### src/rtl/io_irq_port.sv
`default_nettype none
// ============================================================================
//  Module      : io_irq_port
//  Description : Memory-mapped interrupt/IO responder for the cpu65CE02 bus.
//                Four-byte window holding a software IRQ/NMI port register
//                and a 16-bit auto-reload interval timer with pending flag.
//                Read data is registered so it lines up with the CPU's
//                registered address and is selected with sel.
//  Revision    : 1.0 - initial release
// ============================================================================
module io_irq_port #(
    parameter logic [15:0] BASE = 16'hBFFC
) (
    input  logic        clk,
    input  logic        reset,
    input  logic        ready,
    input  logic [15:0] address_next,
    input  logic        write_next,
    input  logic [7:0]  data_i,
    output logic [7:0]  data_o,
    output logic        sel,
    output logic        irq,
    output logic        nmi
);

    localparam logic [1:0] C_OFF_PORT = 2'd0;
    localparam logic [1:0] C_OFF_CTRL = 2'd1;
    localparam logic [1:0] C_OFF_TLO  = 2'd2;
    localparam logic [1:0] C_OFF_THI  = 2'd3;

    logic        w_hit;
    logic [1:0]  w_off;
    logic        w_wr;
    logic        w_rd;
    logic        w_wr_port;
    logic        w_wr_ctrl;
    logic        w_wr_tlo;
    logic        w_wr_thi;
    logic        w_expire;
    logic [7:0]  w_rdata;

    logic [7:0]  r_port;
    logic        r_run;
    logic        r_ten;
    logic        r_pend;
    logic [7:0]  r_rel_lo;
    logic [7:0]  r_rel_hi;
    logic [15:0] r_cnt;
    logic [7:0]  r_snap;
    logic [7:0]  r_data_o;
    logic        r_sel;

    // Bus decode of the CPU's next-cycle signals and timer expiry condition
    always_comb begin
        w_hit     = (address_next[15:2] == BASE[15:2]);
        w_off     = address_next[1:0];
        w_wr      = w_hit & write_next & ready;
        w_rd      = w_hit & ~write_next & ready;
        w_wr_port = w_wr & (w_off == C_OFF_PORT);
        w_wr_ctrl = w_wr & (w_off == C_OFF_CTRL);
        w_wr_tlo  = w_wr & (w_off == C_OFF_TLO);
        w_wr_thi  = w_wr & (w_off == C_OFF_THI);
        w_expire  = r_run & (r_cnt == 16'd0);
    end

    // Read mux over pre-edge register state
    always_comb begin
        w_rdata = 8'h00;
        case (w_off)
            C_OFF_PORT: w_rdata = r_port;
            C_OFF_CTRL: w_rdata = {r_pend, 5'b00000, r_ten, r_run};
            C_OFF_TLO:  w_rdata = r_cnt[7:0];
            C_OFF_THI:  w_rdata = r_snap;
            default:    w_rdata = 8'h00;
        endcase
    end

    // Software-writable port and control bits
    always_ff @(posedge clk) begin
        if (reset) begin
            r_port <= 8'h00;
            r_run  <= 1'b0;
            r_ten  <= 1'b0;
        end else begin
            if (w_wr_port) begin
                r_port <= data_i;
            end
            if (w_wr_ctrl) begin
                r_run <= data_i[0];
                r_ten <= data_i[1];
            end
        end
    end

    // Interval timer: reload values, counter and pending flag.
    // A THI write overrides an expiry on the same edge; an expiry overrides
    // a clear-pending write on the same edge.
    always_ff @(posedge clk) begin
        if (reset) begin
            r_rel_lo <= 8'h00;
            r_rel_hi <= 8'h00;
            r_cnt    <= 16'h0000;
            r_pend   <= 1'b0;
        end else begin
            if (w_wr_tlo) begin
                r_rel_lo <= data_i;
            end
            if (w_wr_thi) begin
                r_rel_hi <= data_i;
                r_cnt    <= {data_i, r_rel_lo};
                r_pend   <= 1'b0;
            end else if (w_expire) begin
                r_cnt    <= {r_rel_hi, r_rel_lo};
                r_pend   <= 1'b1;
            end else begin
                if (r_run) begin
                    r_cnt <= r_cnt - 16'd1;
                end
                if (w_wr_ctrl && data_i[7]) begin
                    r_pend <= 1'b0;
                end
            end
        end
    end

    // Registered read data, high-byte snapshot and window select
    always_ff @(posedge clk) begin
        if (reset) begin
            r_data_o <= 8'h00;
            r_snap   <= 8'h00;
            r_sel    <= 1'b0;
        end else begin
            r_sel <= w_hit & ready;
            if (w_rd) begin
                r_data_o <= w_rdata;
                if (w_off == C_OFF_TLO) begin
                    r_snap <= r_cnt[15:8];
                end
            end
        end
    end

    assign data_o = r_data_o;
    assign sel    = r_sel;
    assign irq    = r_port[0] | (r_pend & r_ten);
    assign nmi    = r_port[1];

endmodule
`default_nettype wire
### config.mk
export PLATFORM = asap7
export DESIGN_NAME = io_irq_port
export DESIGN_NICKNAME = d
export VERILOG_FILES = /design/src/rtl/io_irq_port.sv
export SDC_FILE = /design/constraint.sdc
export NUM_CORES = 1
export LEC_CHECK = 0
export BUFFER_PORTS_ARGS = -buffer_cell BUFx2_ASAP7_75t_R
export CAP_MARGIN = 20
export CORE_UTILIZATION = 50
export CORNER = TC
export CTS_CLUSTER_DIAMETER = 50
export CTS_CLUSTER_SIZE = 20
export DETAILED_ROUTE_END_ITERATION = 8
export GPL_TIMING_DRIVEN = 0
export PLACE_DENSITY = 0.74
export SETUP_SLACK_MARGIN = 2.0
export SKIP_CTS_REPAIR_TIMING = 1
export SLEW_MARGIN = 20
export SYNTH_ARGS = -nofsm -noshare
export SYNTH_HDL_FRONTEND = slang
export SYNTH_SLANG_ARGS = --single-unit
export TNS_END_PERCENT = 50
### constraint.sdc
# times in ps, capacitances in fF
create_clock -name clk -period 270 [get_ports clk]
set_input_delay 40.5 -clock clk [delete_from_list [all_inputs] [get_ports clk]]
set_output_delay 40.5 -clock clk [all_outputs]
set_load 2 [all_outputs]
* Yosys cells after proc, flatten, opt, wreduce, memory -nomap -nowiden *
Index checks and enable logic that the tools add are counted.

cells by class
  eq/ne operators = 4
  $lt $le $gt $ge = 0
  $mul = 0
  $add $sub $neg = 1
  reductions and logical operators = 7
  divide/modulo/power cells = 0
  multiplexer cells = 6
  bitwise gates (word level) = 13
  shift operators = 0

operator list
  operator                 number
  $mux W16                 3
  $pmux W8 S4              1
  $logic_not A16 Y1        1
  $sub A16 B1 Y16 const B  1
  $eq A14 B14 Y1 const B   1
  $and A1 B1 Y1            11
  $eq A2 B2 Y1 const B     2
  $reduce_bool A3 Y1       1
  $eq A2 B1 Y1 const B     1
  $logic_not A2 Y1         1
  $mux W1                  2
  $reduce_and A2 Y1        1
  $reduce_bool A2 Y1       1
  $reduce_or A2 Y1         1
  $logic_and A1 B1 Y1      1
  $not A1 Y1               1
  $or A1 B1 Y1             1

word-level totals
  register bits = 60
  input port bits = 28
  bits in latches = 0
  memory bits (writable) = 0
  bits in read-only memories = 0
  output and inout bits = 11
  memories kept = 0

* Logic depth before layout (Yosys ltp) *
Gate-level depths: netlist (run 1).

  word-level depth = 7
  depth in mapped cells = 8

* Worst setup path before layout (run 1) *
OpenSTA, ideal clock, no wires.

  path kind = register to register
  from = reg r_cnt[0]
  to = reg r_cnt[15]
  data required time = 249.3 ps
  buffers on the path = 1
  arrival = 281.3 ps
  path slack = -31.9 ps
  stages on the path, launching flop included = 8
  cell sequence = DFFHQNx1 > AND5x2 > AND3x4 > AND3x1 > NOR2x2 > BUFx6f > OR4x1 > AOI21x1

between the ends
  longest elaborated chain between the ends = 4
  elaborated cells on any way between the ends = 7
  those cells by class = 1 x add/sub; 3 x mux; 1 x bitwise; 2 x reduce/logical

RTL lines
  element                                                      RTL line  text
  from (decl)                                                  48        logic [15:0] r_cnt;
  from (signal assigned)                                       110       r_cnt <= {data_i, r_rel_lo};
  from (signal assigned)                                       113       r_cnt <= {r_rel_hi, r_rel_lo};
  from (signal assigned)                                       117       r_cnt <= r_cnt - 16'd1;
  $sub A16 B1 Y16 / $logic_not A16 Y1 (equally long branches)  117, 63
  $mux W16 / $and A1 B1 Y1 (equally long branches)             116, 63
  $mux W16                                                     112       end else if (w_expire) begin
  $mux W16                                                     108       if (w_wr_thi) begin

Parallel ways exist; a longest one is shown, timed or not. The select of a mux whose other input is x is not followed.
A chain may end at the register's enable or synchronous reset.

* Worst setup path in the final report (run 1) *
  from = reg r_cnt[1]
  to = reg r_cnt[15]

Same word-level chain as after synthesis.

==> results of run 1 <==
[worst paths after layout]
kind                            cells after the start                startpoint  slack (ps)                  endpoint
worst min-delay path                                2                 data_i[5]           6  r_rel_lo[5]$_SDFFE_PP0P_
worst max register to register                      7     r_cnt[1]$_SDFFE_PP0P_         -23    r_cnt[15]$_SDFFE_PP0P_
worst max-delay path                                7     r_cnt[1]$_SDFFE_PP0P_         -23    r_cnt[15]$_SDFFE_PP0P_
worst min register to register                      1  r_rel_hi[5]$_SDFFE_PP0P_          52  r_rel_hi[5]$_SDFFE_PP0P_
[area by class of cell]
| type | instances | share of cell area [%] |
|---|---|---|
| sequential | 60 | 32.4 |
| clock buffer | 15 | 3.35 |
| tap | 70 | 3.78 |
| multi-input combinational | 230 | 46.6 |
| timing repair buffer | 50 | 7.07 |
| buffer | 20 | 3.02 |
| inverter | 45 | 3.64 |
| clock inverter | 1 | 0.135 |
[sequential cells by signal, summed over array words and instances, names as in the netlist]
register and count:
data_o 8, r_cnt 16, r_pend 1, r_port 8
r_rel_hi 8, r_rel_lo 8, r_run 1, r_snap 8
r_ten 1, sel 1
[cell usage after synthesis (2+ instances only)]
master    count
XNOR2x2       2
OR3x1        12
DFFHQNx1     60
AND4x1       11
AO221x1       2
AND2x2        8
AND5x1        4
AND5x2        3
BUFx2        12
OAI22x1       3
AND3x1       10
AOI221x1      3
NAND2x2       2
OA211x2      44
AOI21x1      15
BUFx3         7
OAI21x1       5
OR2x2         3
NOR2x1        5
AO21x1       27
XOR2x2        4
AO32x1        6
INVx1        45
OR4x1         4
NOR2x2        2
OA21x2        6
NAND2x1      44
[stage by stage]
stage	total power, uW	setup TNS (ps)
2_1_floorplan	289	-123
3_3_place_gp	301	-1244
3_5_place_dp	301	-1253
4_1_cts	509	-274
5_1_grt	520	-239
6_report	510	-179
[cells in the final DEF (no fill, tap or decap), types with 5 or more instances in the layout]
master,n
AND2x2,8
AND3x1,8
AND4x1,10
AO21x1,27
AO32x1,6
AOI21x1,15
BUFx2,60
BUFx3,19
DFFHQNx1,59
INVx1,45
NAND2x1,44
NOR2x1,5
OA211x2,44
OA21x2,6
OAI21x1,5
OR3x1,12
[metal layers]
metal / global-route usage [%] / vias up / share of wire, %
M1: - / 1384 / -
M7: 0 / - / 0
M6: 0 / 0 / 0
M4: 2.45 / 36 / 9.8
M5: 3.21 / 0 / 3.6
M2: 22.0 / 1950 / 39
M3: 17.5 / 230 / 47
[cells by family after synthesis]
group / count (synthesis)
AO/OA/AOI/OAI: 112
AND/OR/NAND/NOR: 112
buffers and inverters: 65
flip-flops: 60
XOR/XNOR: 6
[power groups by stage]
stage                     sequential, uW  clock, uW  combinational (uW)
after CTS                            261        220                28.7
after global routing                 261        230                30.0
final                                261        220                29.1
after detailed placement             273          0                28.6
after floorplan                      273          0                15.9
after global placement               273          0                28.4
==> metrics.md, run 1 <==
| Metric | Value |
|---|---|
| Status | finished, violations left |
| Failing checks | setup timing |
| CP max FO | 5 |
| Post-DP HPWL | roughly 740 microns |
| H-tree depth | 3 |
| RSZ-0062 raised after global routing | yes |
| Fraction of synthesized cell area in xor and xnor cells | roughly 2.1% |
| Layout net count | around 440 |
| Vias in the first global route | 3176 |
| Compound-Gate Fraction of Synth Area | between 20 and 30% |
| Routed Antenna Nets | 0 |
| Power density cells | about 9400 mW/mm^2 |
| Worst EP arrival | between 300 and 400 ps |
| Post-synth top flop | DFFHQNx1 |
| N_diodes | 0 |
| Max incr delay on CP | 68 ps |
| Fillcell total | 485 |
| Clk sinks | 60 |
| Tightest Pin Transition | slightly below 80 ps |
| Initial core utilization | roughly half |
| Routability congestion estimate | between 0.5 and 0.6 |
| Worst slack at placement | -45.6 ps |
| Routed len/inst | 2.05 microns |
| DRC viols | 0 |
| Net Sw Power | 119 uW |
| Clock Latency Late Sink | 65 ps |
| CP cell instances | AND5x2 -> AND3x4 -> AND3x4 -> NOR2x2 -> BUFx6f -> OR4x1 -> AOI21x1 |
| CP max stage cell | DFFHQNx1 |
| Simple-gate area share of the yosys netlist | between 20% and 30% |
| Final setup violating endpoints | 14 |
| Post-Layout Cell Count | about 490 |
| Combinational power share | under 10% |
| Crit path buf inv count | 1 |
| Total GRT Usage | under 10% |
| CTS tree | built |
| M4 routed WL | 99 microns |
| Syn Inst Count | 355 |
| Die outline height | 11.6 microns |
| Worst hold path type | in -> reg |
| Most used cell, CP | AND3x4 |
| Mapped Area | 46.0 sq um |
| Die X | 11.6 microns |
| Clock root cell | BUFx2 |
| Fmax | 3410 MHz |
| Peak VDD IR | 0.00436 V |
| Critical Path RT | between 300 and 400 ps |
| Family with the most delay on the worst path | simple AND/OR/NAND/NOR gates |
| Max-slew headroom | about three quarters |
| Critical Path Source Type | flip-flop |
| Register Area | 17.5 sq um |
| Int Power | 391 uW |
| CP Capture Type | flip-flop |
| Reg clk slew, reported paths | roughly 36 ps |
| Largest net degree at the start of global routing | 11 |
| GRT overflow | 0 |
| Top-area cell type share of the netlist area | around two fifths |
| Post-route minimum period | just under 300 ps |
| Min Hold Slack | just under 6 ps |
| Yosys cell types | 33 |
| Clock power frac | between 40% and 50% |
| Layout Skew | about 7.1 ps |
| Syn nets | between 300 and 400 |
| WL M2 | 392 microns |
| M3 wire len | ~480 microns |
| Finished Core Util | 59.8% |
| Deepest clock path buffer count | 2 |
| Routed vias/inst | about 7.3 |
| Share of cells above drive strength 1 | approximately 40% |
| 1st-pass router iterations | 4 |
| FP Rows | 35 |
| Dominant cells by area after synthesis | DFFHQNx1, OA211x2, NAND2x1 |
| Yosys warns | 1 |
| Leading area contributor after synthesis | DFFHQNx1 |
| Worst Setup Path Type | reg -> reg |
| #FFs+latches synth | 60 |
| I/O pin count | 39 |
| Synth-to-Final Area Change | 17.4% |
| Max-Cap Viols | 0 |
| Fin crit share | 108% |
| Mean post-synth cell area | 0.130 sq um |
| Finished Cell Area | 54.0 sq um |
| CTS Buf Count | 9 |
| Adder-Cell Fraction of Synth Area | 0% |
| Sequential element share of the synthesized area | a little under two fifths |
| Final Hold Vio Count | 0 |
| Multi-input gate area | around 25 sq um |
| First-pass GRT wire length | between 1.5 and 2 mm |
| Worst setup margin | -22.8 ps |
| Placed insts | 462 |
| Final Routed Wirelength | ~1.0 mm |
| Ys async rst share | 0% |
| Switching part of the total power | 23.3% |
| Total number of vias | 3600 |
| Largest family of logic cells by synthesized area | compound AO/OA/AOI/OAI gates |
| Dpl cell area | roughly 51 sq um |
| CORE AREA | 90.3 sq um |
| IO Port Bufs | 37 |
| Flop pwr share | a little over 50% |
| P_leak | 0.0560 uW |
| Slew Viols, Final | 0 |
| Drt initial violations | between 60 and 70 |
| Die area | approximately 130 sq um |
Note: power is estimated with default switching activity, not from simulation.
==> inputs of run 2 (changes only) <==
--- a/config.mk
+++ b/config.mk
@@ -13,7 +13,7 @@
 export CTS_CLUSTER_SIZE = 20
 export DETAILED_ROUTE_END_ITERATION = 8
 export GPL_TIMING_DRIVEN = 0
-export PLACE_DENSITY = 0.74
+export PLACE_DENSITY_LB_ADDON = 0.25
 export SETUP_SLACK_MARGIN = 2.0
 export SKIP_CTS_REPAIR_TIMING = 1
 export SLEW_MARGIN = 20
==> run 2 against run 1 <==
The run still ends with setup timing unresolved. Clock skew is 1.7 ps lower. Sequential share of layout area is 0.32 points lower. Sequential power barely moved. Wire length is 3.5% higher. Critical path depth did not move. Final cell count increased by 0.20%. Critical path type unchanged. Largest cell class unchanged.
==> metrics.md, run 2 (same netlist as run 1, synthesis figures left out) <==
| Metric | Value |
|---|---|
| First-pass GRT wire length | 1.59 mm (+1.5%) |
| Post-Layout Cell Count | 492 (+0.20%) |
| Max-slew headroom | 75.7% (+0.55 points) |
| Net Sw Power | 125 uW (+5.0%) |
| Clock power frac | 48.7% (+5.6 points) |
| Max reg flops | 16 (unchanged) |
| Worst setup margin | -17.5 ps (+5.32 ps) |
| 1st-pass router iterations | 4 (unchanged) |
| Fmax | 3480 MHz (+1.9%) |
| Worst reg2reg endpoint | r_cnt[15]$_SDFFE_PP0P_ |
| IO Port Bufs | 37 (unchanged) |
| WHS Path Cells | 2 (unchanged) |
| CP max FO | 6 (+1) |
| Most frequent cells in the layout | BUFx2, DFFHQNx1, INVx1, NAND2x1, OA211x2 |
| Clock root cell | BUFx2 |
| Total number of vias | 3561 (-1.1%) |
| Peak VDD IR | 0.00407 V (-6.8%) |
| Power density cells | 10300 mW/mm^2 (+9.7%) |
| Critical Path Source Type | flip-flop |
| M4 routed WL | 116 microns (+17%) |
| Reg clk slew, reported paths | 34 ps (-2 ps) |
| Finished Cell Area | 54.6 sq um (+1.0%) |
| Worst EP arrival | 338 ps (-5 ps) |
| CP Capture Type | flip-flop |
| Clock Latency Late Sink | 64 ps (about the same) |
| Post-DP HPWL | 767 microns (+3.2%) |
| Die X | 11.6 microns (unchanged) |
| Switching part of the total power | 22.1% (-1.2 points) |
| Synth-to-Final Area Change | 18.6% |
| Routed vias/inst | 7.24 (-1.3%) |
| P_leak | 0.0571 uW (+1.9%) |
| Deepest clock path buffer count | 2 (unchanged) |
| Die outline height | 11.6 microns (unchanged) |
| Final Hold Vio Count | 0 (unchanged) |
| Largest net degree at the start of global routing | 12 (+1) |
| Fillcell total | 482 (-0.62%) |
| Tightest Pin Transition | 77.7 ps (-1.77 ps) |
| Status | finished, violations left |
| RSZ-0062 raised after global routing | yes |
| WL M2 | 404 microns (+3.1%) |
| Clk sinks | 60 (unchanged) |
| M3 wire len | 490 microns (+2.7%) |
| N_diodes | 0 (unchanged) |
| Combinational power share | 5.2% (-0.5 points) |
| H-tree depth | 3 (unchanged) |
| Final setup violating endpoints | 13 (-1) |
| Worst Setup Path Type | reg -> reg |
| Routability congestion estimate | 0.569 (+1.8%) |
| Dpl cell area | 50.9 sq um (unchanged) |
| Layout Skew | 5.43 ps (-1.69 ps) |
| R2r setup slk | -18 ps (+5 ps) |
| Slew Viols, Final | 0 (unchanged) |
| DRC viols | 0 (unchanged) |
| FP Rows | 35 (unchanged) |
| Int Power | 440 uW (+13%) |
| Layout net count | 445 (+0.23%) |
| Initial core utilization | 51.0% (unchanged) |
| Worst Hold Path EP | r_port[7]$_SDFFE_PP0P_ |
| Finished Core Util | 60.4% (+0.60 points) |
| Drt initial violations | 70 (+9.4%) |
| Share of cells above drive strength 1 | 39.8% (+0.14 points) |
| CORE AREA | 90.3 sq um (unchanged) |
| Worst hold path type | in -> reg |
| Fin crit share | 106% (-2.0 points) |
| Placed insts | 462 (unchanged) |
| Flop pwr share | 46.2% (-5.0 points) |
| Failing checks | setup timing |
| CTS Buf Count | 9 (unchanged) |
| Top reg by flops | r_cnt |
| Max-Cap Viols | 0 (unchanged) |
| HP Start | data_i[7] |
| Die area | 134 sq um (unchanged) |
| Final Routed Wirelength | 1.04 mm (+3.5%) |
| GRT overflow | 0 (unchanged) |
| R2R cell count | 7 (unchanged) |
| Reg2reg start | r_cnt[1]$_SDFFE_PP0P_ |
| Routed Antenna Nets | 0 (unchanged) |
| Total GRT Usage | 9.44% (+0.24 points) |
| I/O pin count | 39 (unchanged) |
| Critical Path RT | 320 ps (about the same) |
| Vias in the first global route | 3168 (-0.25%) |
| Post-route minimum period | 288 ps (-5.32 ps) |
| Routed len/inst | 2.12 microns (+3.3%) |
| CTS tree | built |
## run 2: worst max-delay path: stages, from the launching register on
cell,delay [ps]
DFFHQNx1,70
AND5x2,49
AND3x4,29
AND3x4,30
NOR2x2,17
BUFx6f,25
OR4x1,37
AOI21x1,13
## run 2: power by group through the flow
stage | Clock (uW) | Combinational, uW | Sequential [uW]
after global placement | 0 | 28.5 | 273
final | 275 | 29.2 | 261
after global routing | 286 | 30.2 | 260
after CTS | 275 | 28.8 | 261
after floorplan | 0 | 15.9 | 273
after detailed placement | 0 | 28.7 | 273
## run 2: worst max path at each step
stage	start	to	slack, ps	depth (start not counted)
final	r_cnt[1]$_SDFFE_PP0P_	r_cnt[15]$_SDFFE_PP0P_	-18	7
after global routing	r_cnt[1]$_SDFFE_PP0P_	r_cnt[15]$_SDFFE_PP0P_	-24	7
after CTS	r_cnt[1]$_SDFFE_PP0P_	r_cnt[15]$_SDFFE_PP0P_	-37	7
after detailed placement	address_next[3]	r_cnt[15]$_SDFFE_PP0P_	-48	8
after global placement	address_next[3]	r_cnt[15]$_SDFFE_PP0P_	-47	8
after floorplan	r_cnt[0]$_SDFFE_PP0P_	r_cnt[15]$_SDFFE_PP0P_	-17	7
## run 2: through the flow
stage | hold WS, ps | TNS (ps) | total power, uW | worst slack, ps
after floorplan | 51.5 | -123 | 289 | -16.9
after global placement | 52.7 | -1276 | 301 | -46.9
after detailed placement | 53.3 | -1350 | 301 | -48.4
after CTS | 6.50 | -290 | 565 | -37.0
after global routing | 2.00 | -226 | 577 | -24.0
final | 7.66 | -139 | 565 | -17.5
## run 2: routing by layer
metal	global-route usage, %	vias up	share of wire (%)
M7	0	-	0
M6	0	0	0
M5	3.37	0	2.8
M4	2.51	30	11
M3	17.9	223	47
M2	22.5	1922	39
M1	-	1386	-
## run 2: area by class of cell
class	instances	area (sq um)	area share [%]
Buffer	20	1.63	2.99
Clock buffer	14	2.29	4.19
Clock inverter	2	0.146	0.267
Inverter	45	1.97	3.61
Multi-Input combinational cell	230	25.1	46.0
Sequential cell	60	17.5	32.1
Tap cell	70	2.04	3.74
Timing Repair Buffer	51	3.91	7.16
==> inputs of run 3 (changes only) <==
--- a/config.mk
+++ b/config.mk
@@ -7,7 +7,7 @@
 export LEC_CHECK = 0
 export BUFFER_PORTS_ARGS = -buffer_cell BUFx2_ASAP7_75t_R
 export CAP_MARGIN = 20
-export CORE_UTILIZATION = 50
+export CORE_UTILIZATION = 39
 export CORNER = TC
 export CTS_CLUSTER_DIAMETER = 50
 export CTS_CLUSTER_SIZE = 20
==> run 3 against run 2 <==
The flow still finishes with violations (setup timing). Critical path depth is the same. Clock skew down 0.93 ps. Wire length grew 1.1%. Global-route usage shrank 1.6 points. Combinational power is 2% lower. Final area barely moved. Via count shrank 1.1%. Clock power down 34%. Core utilization is 12 points lower. Largest cell class unchanged. Largest power group is now registers.
==> metrics.md, run 3 (same netlist as run 1, synthesis figures left out) <==
| Metric | Value |
|---|---|
| GRT overflow | 0 (unchanged) |
| Post-Layout Cell Count | 506 (+2.8%) |
| Layout net count | 452 (+1.6%) |
| Finished Cell Area | 54.6 sq um (about the same) |
| First-pass GRT wire length | 1.62 mm (+1.6%) |
| Worst EP arrival | 330 ps (-7 ps) |
| Tightest Pin Transition | 78.2 ps (+0.464 ps) |
| N_diodes | 0 (unchanged) |
| H-tree depth | 3 (unchanged) |
| Routability congestion estimate | 0.522 (-8.4%) |
| Total number of vias | 3523 (-1.1%) |
| Most frequent cells in the layout | DFFHQNx1, BUFx2, INVx1, NAND2x1, OA211x2 |
| CTS Buf Count | 9 (unchanged) |
| Clock Latency Late Sink | 63 ps (about the same) |
| Die outline height | 12.9 microns (+11%) |
| Post-route minimum period | 279 ps (-8.46 ps) |
| Multi-input gate area | 25.2 sq um (+0.46%) |
| Peak VDD IR | 0.00401 V (-1.3%) |
| Clock root cell | BUFx4 |
| Worst Setup Path Type | reg -> reg |
| Reg clk slew, reported paths | 21 ps (-14 ps) |
| Vias in the first global route | 3219 (+1.6%) |
| Worst hold path type | in -> reg |
| 1st-pass router iterations | 3 (-1) |
| Reg2reg start | r_cnt[1]$_SDFFE_PP0P_ |
| CP max FO | 5 (-1) |
| Most used cell, CP | AND3x4 |
| CP max stage cell | DFFHQNx1 |
| Final Hold Vio Count | 0 (unchanged) |
| Total GRT Usage | 7.89% (-1.6 points) |
| FP Rows | 39 (+11%) |
| Register Area | 17.5 sq um (unchanged) |
| Status | finished, violations left |
| P_leak | 0.0571 uW (about the same) |
| Max reg flops | 16 (unchanged) |
| Worst Setup SP | r_cnt[1]$_SDFFE_PP0P_ |
| Placed insts | 470 (+1.7%) |
| Critical Path RT | 321 ps (about the same) |
| I/O pin count | 39 (unchanged) |
| Max incr delay on CP | 67 ps (-3 ps) |
| Max-slew headroom | 75.6% (-0.14 points) |
| CP cell instances | AND5x2 -> AND3x4 -> AND3x4 -> NOR2x2 -> BUFx6f -> OR4x1 -> AOI21x1 |
| Post-DP HPWL | 785 microns (+2.3%) |
| Routed vias/inst | 6.96 (-3.8%) |
| Critical Path Source Type | flip-flop |
| Fin crit share | 103% (-3.1 points) |
| Largest net degree at the start of global routing | 11 (-1) |
| Die area | 165 sq um (+23%) |
| CP Capture Type | flip-flop |
| Initial core utilization | 40.5% (-10 points) |
| Deepest clock path buffer count | 2 (unchanged) |
| CTS tree | built |
| Slew Viols, Final | 0 (unchanged) |
| Top reg by flops | r_cnt |
| Routed len/inst | 2.08 microns (-1.7%) |
| Worst setup margin | -9.04 ps (+8.46 ps) |
| Clk sinks | 60 (unchanged) |
| CORE AREA | 114 sq um (+26%) |
| Fmax | 3580 MHz (+3.0%) |
| Final setup violating endpoints | 9 (-4) |
| Max-Cap Viols | 0 (unchanged) |
| DRC viols | 0 (unchanged) |
| Routed Antenna Nets | 0 (unchanged) |
| Synth-to-Final Area Change | 18.6% (about the same) |
| IO Port Bufs | 37 (unchanged) |
| Worst slack at placement | -49.5 ps (-1.09 ps) |
| Layout Skew | 4.51 ps (-0.926 ps) |
| Share of cells above drive strength 1 | 40.9% (+1.1 points) |
| Die X | 12.9 microns (+11%) |
| Power density cells | 8660 mW/mm^2 (-16%) |
| Final Routed Wirelength | 1.05 mm (+1.1%) |
| Drt initial violations | 171 (+140%) |
| HP Start | data_i[7] |
| Failing checks | setup timing |
| Dpl cell area | 51.1 sq um (+0.46%) |
| Commonest non-fill, non-tap cell in the layout | DFFHQNx1 |
| Fillcell total | 558 (+16%) |
| RSZ-0062 raised after global routing | yes |
[run 3: final timing paths]
kind | end | slack, ps | depth (start not counted)
max | r_cnt[15]$_SDFFE_PP0P_ | -9 | 7
min | r_rel_lo[7]$_SDFFE_PP0P_ | 12 | 2
max reg2reg | r_cnt[15]$_SDFFE_PP0P_ | -9 | 7
min reg2reg | r_rel_hi[2]$_SDFFE_PP0P_ | 53 | 1
[run 3: metrics by stage]
stage	util (%)	hold WS (ps)	power [uW]	TNS, ps
2_1_floorplan	-	51.5	289	-123
3_3_place_gp	44.9	53.0	301	-1374
3_5_place_dp	44.9	53.2	301	-1409
4_1_cts	46.3	10.8	475	-248
5_1_grt	48.0	8.99	483	-102
6_report	48.0	11.8	473	-39.1
[run 3: area by class of cell]
| class | instances | share of cell area, % |
|---|---|---|
| multi-input cells | 230 | 46.1 |
| flip-flops and latches | 60 | 32.1 |
| repair buffers | 58 | 8.30 |
| well taps | 78 | 4.17 |
| inverters | 45 | 3.60 |
| plain buffers | 20 | 2.99 |
| clock buffers | 14 | 2.59 |
| clock inverters | 1 | 0.134 |
[run 3: per-layer routing]
metal	global-route usage [%]	part of all wire, %	wire (microns)
M2	18.7	40	424
M3	14.3	46	484
M4	3.00	9.9	104
M5	2.84	3.5	37
M6	0	0	0
M7	0	0	0
[run 3: worst max-delay path: cells and delay by family (launching register included)]
family                 cells  cell delay [ps]
and+or+nand+nor            5              161
DFF                        1               67
buffers and inverters      1               25
AOI/OAI and AO/OA          1               13
[run 3: report_power, final]
part	switching (uW)	leakage [uW]	total (uW)	internal (uW)
sequential	0.00266	0.0132	262	262
clock	93.8	0.00170	182	88.5
combinational	17.3	0.0422	28.5	11.2
